<file path="config.mk">
export PLATFORM = ihp-sg13g2
export DESIGN_NAME = fetch_ctrl
export DESIGN_NICKNAME = d
export VERILOG_FILES = /design/src/rtl/fetch_ctrl.sv
export SDC_FILE = /design/constraint.sdc
export NUM_CORES = 1
export LEC_CHECK = 0
export ABC_CLOCK_PERIOD_IN_PS = 1600
export BUFFER_PORTS_ARGS = -buffer_cell sg13g2_buf_2
export CAP_MARGIN = 20
export CORE_ASPECT_RATIO = 1.1
export CORE_UTILIZATION = 57
export DETAILED_ROUTE_END_ITERATION = 7
export PLACE_DENSITY_LB_ADDON = 0.2
export SLEW_MARGIN = 20
export SYNTH_ARGS = -nofsm -noshare
export SYNTH_HDL_FRONTEND = slang
export SYNTH_SLANG_ARGS = --single-unit
</file>
<file path="constraint.sdc">
create_clock -name clk_i -period 1.6 [get_ports clk_i]
set_input_delay 0 -clock clk_i [delete_from_list [all_inputs] [get_ports clk_i]]
set_output_delay 0 -clock clk_i [all_outputs]
set_load 0.03 [all_outputs]
</file>
<file path="src/rtl/fetch_ctrl.sv">
// Instruction-fetch sequencer for a synchronous 1-cycle ROM.
// Owns the fetch PC and issues one ROM read per cycle when there is room.
// Each returned word is tagged with its PC and buffered in a small FIFO.
// A redirect flushes the FIFO and drops any ROM read still in flight.
module fetch_ctrl #(
    parameter logic [31:0] RESET_PC = 32'h0000_0000,
    parameter int          ADDR_W   = 10,
    parameter int          DEPTH    = 2
) (
    input  logic              clk_i,
    input  logic              rst_i,
    input  logic              fetch_en_i,
    input  logic              redirect_valid_i,
    input  logic [31:0]       redirect_pc_i,
    output logic [ADDR_W-1:0] rom_addr_o,
    input  logic [31:0]       rom_inst_i,
    output logic              inst_valid_o,
    input  logic              inst_ready_i,
    output logic [31:0]       inst_o,
    output logic [31:0]       inst_pc_o
);

    localparam int CW = $clog2(DEPTH + 1);
    localparam int PW = (DEPTH > 1) ? $clog2(DEPTH) : 1;
    localparam logic [31:0] RESET_PC_ALIGNED = RESET_PC & ~32'h3;

    logic [31:0]   pc_q, pc_d;
    logic          inflight_q, inflight_d;
    logic [31:0]   inflight_pc_q, inflight_pc_d;
    logic [CW-1:0] count_q, count_d;
    logic [PW-1:0] rd_ptr_q, rd_ptr_d;
    logic [PW-1:0] wr_ptr_q, wr_ptr_d;
    logic [31:0]   fifo_inst_q [DEPTH];
    logic [31:0]   fifo_pc_q   [DEPTH];

    logic          push;
    logic          pop;
    logic          issue;
    logic [CW:0]   occ;

    function automatic logic [PW-1:0] ptr_next(input logic [PW-1:0] p);
        return (p == PW'(DEPTH - 1)) ? '0 : p + PW'(1);
    endfunction

    // FIFO head and ROM address are pure functions of registered state.
    always_comb begin
        inst_valid_o = (count_q != '0);
        inst_o       = inst_valid_o ? fifo_inst_q[rd_ptr_q] : '0;
        inst_pc_o    = inst_valid_o ? fifo_pc_q[rd_ptr_q]   : '0;
        rom_addr_o   = pc_q[ADDR_W+1:2];
    end

    // Handshake and issue decision; the in-flight read reserves a FIFO slot.
    always_comb begin
        pop   = inst_valid_o & inst_ready_i & ~redirect_valid_i;
        push  = inflight_q & ~redirect_valid_i;
        occ   = {1'b0, count_q} + (CW+1)'(inflight_q) - (CW+1)'(pop);
        issue = fetch_en_i & ~redirect_valid_i & (occ < (CW+1)'(DEPTH));
    end

    // Next-state for PC, in-flight tracking and FIFO bookkeeping.
    always_comb begin
        pc_d          = pc_q;
        inflight_d    = 1'b0;
        inflight_pc_d = inflight_pc_q;
        count_d       = count_q;
        rd_ptr_d      = rd_ptr_q;
        wr_ptr_d      = wr_ptr_q;
        if (redirect_valid_i) begin
            pc_d     = redirect_pc_i & ~32'h3;
            count_d  = '0;
            rd_ptr_d = '0;
            wr_ptr_d = '0;
        end else begin
            if (issue) begin
                inflight_d    = 1'b1;
                inflight_pc_d = pc_q;
                pc_d          = pc_q + 32'd4;
            end
            if (push) begin
                wr_ptr_d = ptr_next(wr_ptr_q);
            end
            if (pop) begin
                rd_ptr_d = ptr_next(rd_ptr_q);
            end
            count_d = count_q + CW'(push) - CW'(pop);
        end
    end

    // Control state register with synchronous reset.
    always_ff @(posedge clk_i) begin
        if (rst_i) begin
            pc_q          <= RESET_PC_ALIGNED;
            inflight_q    <= 1'b0;
            inflight_pc_q <= '0;
            count_q       <= '0;
            rd_ptr_q      <= '0;
            wr_ptr_q      <= '0;
        end else begin
            pc_q          <= pc_d;
            inflight_q    <= inflight_d;
            inflight_pc_q <= inflight_pc_d;
            count_q       <= count_d;
            rd_ptr_q      <= rd_ptr_d;
            wr_ptr_q      <= wr_ptr_d;
        end
    end

    // FIFO storage; contents are only visible through count, so no reset needed.
    always_ff @(posedge clk_i) begin
        if (!rst_i && push) begin
            fifo_inst_q[wr_ptr_q] <= rom_inst_i;
            fifo_pc_q[wr_ptr_q]   <= inflight_pc_q;
        end
    end

endmodule
</file>
; After elaboration in Yosys (flattened, before gate mapping)
; Memories as Yosys holds them, arrays and structs flattened. A register that Yosys moved wholly into a read port is not among the register bits.
; Cells that the tools add are included.
[classes]
addsub = 7
order_cmp = 1
mux = 13
n_reduce_logical = 6
bitwise_logic = 6
[ops]
columns = op, count
row1 = $mux 32, 4
row2 = $add 32x3->32 const B, 1
row3 = $mux 1, 9
row4 = $and 1x1->1, 5
row5 = $reduce_bool 2->1, 2
row6 = $add 2x1->3, 1
row7 = $lt 3x2->1 const B, 1
row8 = $sub 3x1->3, 1
row9 = $add 1x1->1 const B, 2
row10 = $add 2x1->2, 1
row11 = $reduce_and 2->1, 1
row12 = $reduce_or 2->1, 1
row13 = $sub 2x1->2, 1
row14 = $logic_and 1x1->1, 1
row15 = $logic_not 1->1, 1
row16 = $not 1->1, 1
[word_totals]
reg_bits = 69
input_bits = 69
out_inout_bits = 75
memories = 2
ram_bits = 128
elab_cells = 42
[mem_list]
columns = name, words, word_bits, read_ports, rd_ports_with_merged_regs, wr, line_no
row1 = fifo_inst_q, 2, 32, 1, 1, 1, 33  ; logic [31:0] fifo_inst_q [DEPTH];
row2 = fifo_pc_q, 2, 32, 1, 1, 1, 34  ; logic [31:0] fifo_pc_q [DEPTH];

; Depth between registers and ports, before layout
[logic_depth]
word_depth = 8
ltp_mapped = 9

; Worst setup path after synthesis
; OpenSTA, ideal clock, no wires.
[synth_path]
path_type = reg-to-reg
start = register pc_q[9]
end = register pc_q[28]
path_slack_ns = 0.357
required_ns = 1.483
path_stages_with_launch = 9
arrival_ns = 1.126
synth_period_minus_slack_ns = 1.243
cell_sequence = dfrbpq_1 buf_8 and4_1 buf_8 nand2_2 or4_1 buf_4 or4_1 and3_1
[synth_between]
elab_chain_len = 3
[synth_rtl]
columns = item, line_no
row1 = start: declaration, 27  ; logic [31:0] pc_q, pc_d;
row2 = start signal: assignment, 100  ; pc_q <= pc_d;
row3 = $add 32x3->32, 78  ; pc_d = pc_q + 32'd4;
row4 = $mux 32, 75  ; if (issue) begin
row5 = $mux 32, 69  ; if (redirect_valid_i) begin
; No other way between the ends. The select of a mux whose other input is x is not followed.
; A chain may end at the register's enable or synchronous reset.

; Worst setup path in the final report
[layout_path]
start = register count_q[0]
end = register pc_q[7]
[layout_between]
elab_chain_len = 7
elab_cells_between_ends = 8
[layout_rtl]
columns = item, line_no
row1 = start: declaration, 30  ; logic [CW-1:0] count_q, count_d;
row2 = start signal: assignment, 103  ; count_q <= count_d;
row3 = $reduce_bool 2->1, 47  ; inst_valid_o = (count_q != '0);
row4 = $and 1x1->1 (2 in a row), 55  ; pop = inst_valid_o & inst_ready_i & ~redirect_valid_i;
row5 = $sub 3x1->3 *, 57  ; occ = {1'b0, count_q} + (CW+1)'(inflight_q) - (CW+1)'(pop);
row6 = $lt 3x2->1 *, 58  ; issue = fetch_en_i & ~redirect_valid_i & (occ < (CW+1)'(DEPTH));
row7 = $and 1x1->1 *, 58
row8 = $reduce_bool 2->1 (no line) *, n/a
; Mark *: on every way between the ends. The rest lies on a longest branch, timed or not.

==> flow_metrics.py <==
metrics = {
    "worst_setup_path": {
        "critPathTopFamily": "compound AO/OA/AOI/OAI gates",
        "r2r-end": "pc_q[7]",
        "cp_max_fo": 6,
        "critPathMaxStageDelay_ns": 0.40,
        "cp.required_ns": 1.85,
        "reg2regPathDepth": 6,
        "cp_cell_sequence": "o21ai_1, a21o_1, and4_2, a21oi_1, a221oi_1, dlygate4sd3_1",
        "cp_slowest_cell": "dlygate4sd3_1",
        "cp.arrival_ns": 1.76,
        "startpoint_type": "register",
        "r2r-start": "count_q[0]",
        "r2r_setup_slack_ns": 0.09,
        "endpoint_kind": "register",
        "path_class": "register to register",
        "cp_num_buf_inv": 1,
    },
    "floorplanning": {
        "rows": 47,
        "core_um2": 29200,
        "dieArea_um2": 43100,
        "die_y_um": 216,
        "initial_core_util_pct": 58.2,
        "num_io_pins": 144,
        "die_x_um": 200,
        "nWellTaps": 0,
    },
    "logic_synthesis": {
        "syn_inst": 892,
        "synthFlopType": "dfrbpq_1",
        "synth_area_um2": 17000,
        "yosys_register_bits": 190,
        "synth_area_per_cell_um2": 19.0,
        "yosysWarnings": 1,
        "yosysSeqAreaShare_pct": 54.8,
        "synth_cell_type_count": 36,
    },
    "clock_network": {
        "h-tree-depth": 5,
        "clk_latency_ns": 0.37,
        "clkSinkCount": 190,
        "clockBufferDepth": 3,
        "cts_buffers": 49,
        "cts_root_buffer": "buf_8",
        "cts_tree": "built",
        "clkTransAtPathRegs_ns": 0.03,
    },
    "routing": {
        "metal3WireLength_mm": 13.6,
        "vias": 7188,
        "drt_iter0_drc": 328,
        "metal4RoutedLength_um": 549,
        "routed.top_layer": "Metal4",
        "routed_wl_mm": 31.3,
        "wire_per_inst_um": 23.2,
        "wl_metal2_mm": 17.2,
        "firstDrtPassIters": 4,
        "drc": 0,
        "viasPerCell": 5.31,
        "ant_nets": 0,
    },
    "global_routing": {
        "grt_pass1_wl_mm": 49.9,
        "antenna_found_initial": 0,
        "grt_overflow": 0,
        "grt_pass1_vias": 7588,
        "grt_max_degree": 17,
        "gr-usage-all-layers_pct": 9.74,
    },
    "timing": {
        "fmax_mhz": 664,
        "tightest_slew_ns": 0.280,
        "setup_viol": 0,
        "drv_slew": 0,
        "drv_fanout": 1,
        "finalCriticalPeriod_ns": 1.51,
        "skew_ns": 0.00563,
        "max-slew-margin-rel_pct": 88.8,
        "layout_setup_ws_ns": 0.0933,
        "hold_viol": 0,
        "period_share_pct": 94.2,
    },
    "layout": {
        "n_antenna_cell": 0,
        "fill_cells": 1187,
        "regArea_um2": 9310,
        "area_growth_pct": 30.6,
        "multi_input_area_um2": 6720,
        "nets": 1422,
        "drive_above_1_share_pct": 16.3,
    },
    "run_status": {
        "violations": "fanout limit",
        "status": "finished with violations",
    },
    "placement": {
        "port_buffers": 139,
        "dp_hpwl_mm": 22.6,
        "dpl_worst_slack_ns": 0.168,
        "gp_congestion": 0.534,
    },
    "power_and_ir_drop": {
        "power_density_nw_per_um2": 546,
        "leakagePower_nw": 601,
        "ir_worst_vdd_uv": 22200,
        "finalPower_mw": 12.1,
    },
    "hold_path": {
        "hp-class": "input pin to register",
        "holdPathStages": 4,
        "worstHoldStart": "fetch_en_i",
        "hold_path_end": "pc_q[4]",
    },
    "job": {
        "maxCapViolations": 0,
    },
}
-- worst max-delay path by stage --
stage	start	end	slack, ns	cells past startpoint
2_1_floorplan	pc_q[9]	pc_q[28]	0.36	8
3_3_place_gp	pc_q[10]	pc_q[25]	0.21	6
3_5_place_dp	pc_q[10]	pc_q[25]	0.17	6
4_1_cts	inflight_q	pc_q[7]	0.008	6
5_1_grt	count_q[0]	pc_q[2]	-0.01	8
6_report	count_q[0]	pc_q[7]	0.09	6
-- layer usage --
layer   vias up  track usage, %
Metal1     3907               -
Metal2     3195            24.2
Metal3       86            15.3
Metal4        0           0.139
Metal5        -               0
-- placed cells by master, fill, tap and decap left out --
cell	synthesis	routed
buf_16	0	16
nand3b_1	1	1
dfrbpq_2	0	1
nor2_1	12	11
or4_1	2	2
nand2b_1	93	93
nor2b_1	1	1
dlygate4sd3_1	0	71
and3_1	7	7
a21oi_1	120	120
o21ai_1	29	29
nand4_1	8	8
or3_1	2	2
nor4_1	9	9
nand3_1	12	12
inv_1	12	14
nand2_1	106	106
mux2_1	124	124
nor2_2	1	2
a21oi_2	4	4
buf_1	50	85
and4_2	0	1
dfrbpq_1	190	189
and2_1	6	6
nand2_2	1	1
a221oi_1	3	3
tielo	1	2
a21o_1	1	1
xor2_1	2	2
and4_1	6	5
xnor2_1	18	18
or2_1	8	8
tiehi	1	190
nor4_2	8	8
buf_8	8	34
buf_2	21	151
nor3_1	14	14
inv_2	1	1
nor3_2	1	1
-- synth_stat cells (2+ instances only) --
cell / count / area (um^2)
a21oi_1: 120 / 1090
a21oi_2: 4 / 58.1
a221oi_1: 3 / 43.5
and2_1: 6 / 54.4
and3_1: 7 / 88.9
and4_1: 6 / 87.1
buf_1: 50 / 363
buf_2: 21 / 191
buf_4: 9 / 131
buf_8: 8 / 189
dfrbpq_1: 190 / 9310
inv_1: 12 / 65.3
mux2_1: 124 / 2250
nand2_1: 106 / 769
nand2b_1: 93 / 844
nand3_1: 12 / 109
nand4_1: 8 / 87.1
nor2_1: 12 / 87.1
nor3_1: 14 / 127
nor4_1: 9 / 98.0
nor4_2: 8 / 174
o21ai_1: 29 / 263
or2_1: 8 / 72.6
or3_1: 2 / 25.4
or4_1: 2 / 29.0
xnor2_1: 18 / 261
xor2_1: 2 / 29.0
-- power by group --
| part | switching (mW) | internal, mW | total, mW |
|---|---|---|---|
| combinational | 0.326 | 0.390 | 0.716 |
| clock | 1.43 | 2.97 | 4.40 |
| sequential | 0.142 | 6.85 | 6.99 |
| total | 1.90 | 10.2 | 12.1 |
-- cells by family after synthesis --
group	after synthesis	synth area share [%]
AO/OA/AOI/OAI	157	8.63
XOR/XNOR	20	1.71
buffers and inverters	101	5.57
flip-flops	190	54.8
multiplexers	124	13.2
other	2	0.0855
AND/OR/NAND/NOR	298	16.0
-- tightest hold or removal path, stage by stage --
cell and delay, ns:
buf_2 0.10, and4_2 0.14, xnor2_1 0.08, a21oi_1 0.06
-- sequential cells by signal, indices dropped and copies added, names as in the netlist, named ones only --
signal and cells:
count_q 2, fifo_inst_q 64, fifo_pc_q 60, inflight_pc_q 30, inflight_q 1, pc_q 30
rd_ptr_q 1, wr_ptr_q 1
-- timing repair --
action	in CTS	in global routing
setup endpoints to repair	33	20
gates cloned	0	0
resized for setup	1	6
pin swaps	0	3
setup buffers	0	3
hold buffers	71	0
endpoints found under the hold margin	112	0
-- stage by stage --
stage               hold slack, ns  std cells  utilization, %  TNS, ns  instance area (um^2)
floorplan                    0.110       1082               -        0                 18400
global placement             0.180       1227            66.7        0                 19500
detailed placement           0.188       1228            66.8        0                 19500
CTS                         0.0233       1350            75.9        0                 22200
global route                0.0390       1353            76.1  -0.0149                 22200
finish                      0.0420       1353            76.1        0                 22200
-- area by class of cell --
cell class / count / area share [%]
clock buffer: 49 / 6.78
clock inverter: 2 / 0.0491
inverter: 13 / 0.327
multi-input combinational: 599 / 30.3
sequential: 190 / 42.0
tie: 192 / 6.28
timing repair buffer: 308 / 14.3
Note: power is estimated with default switching activity, not from simulation.
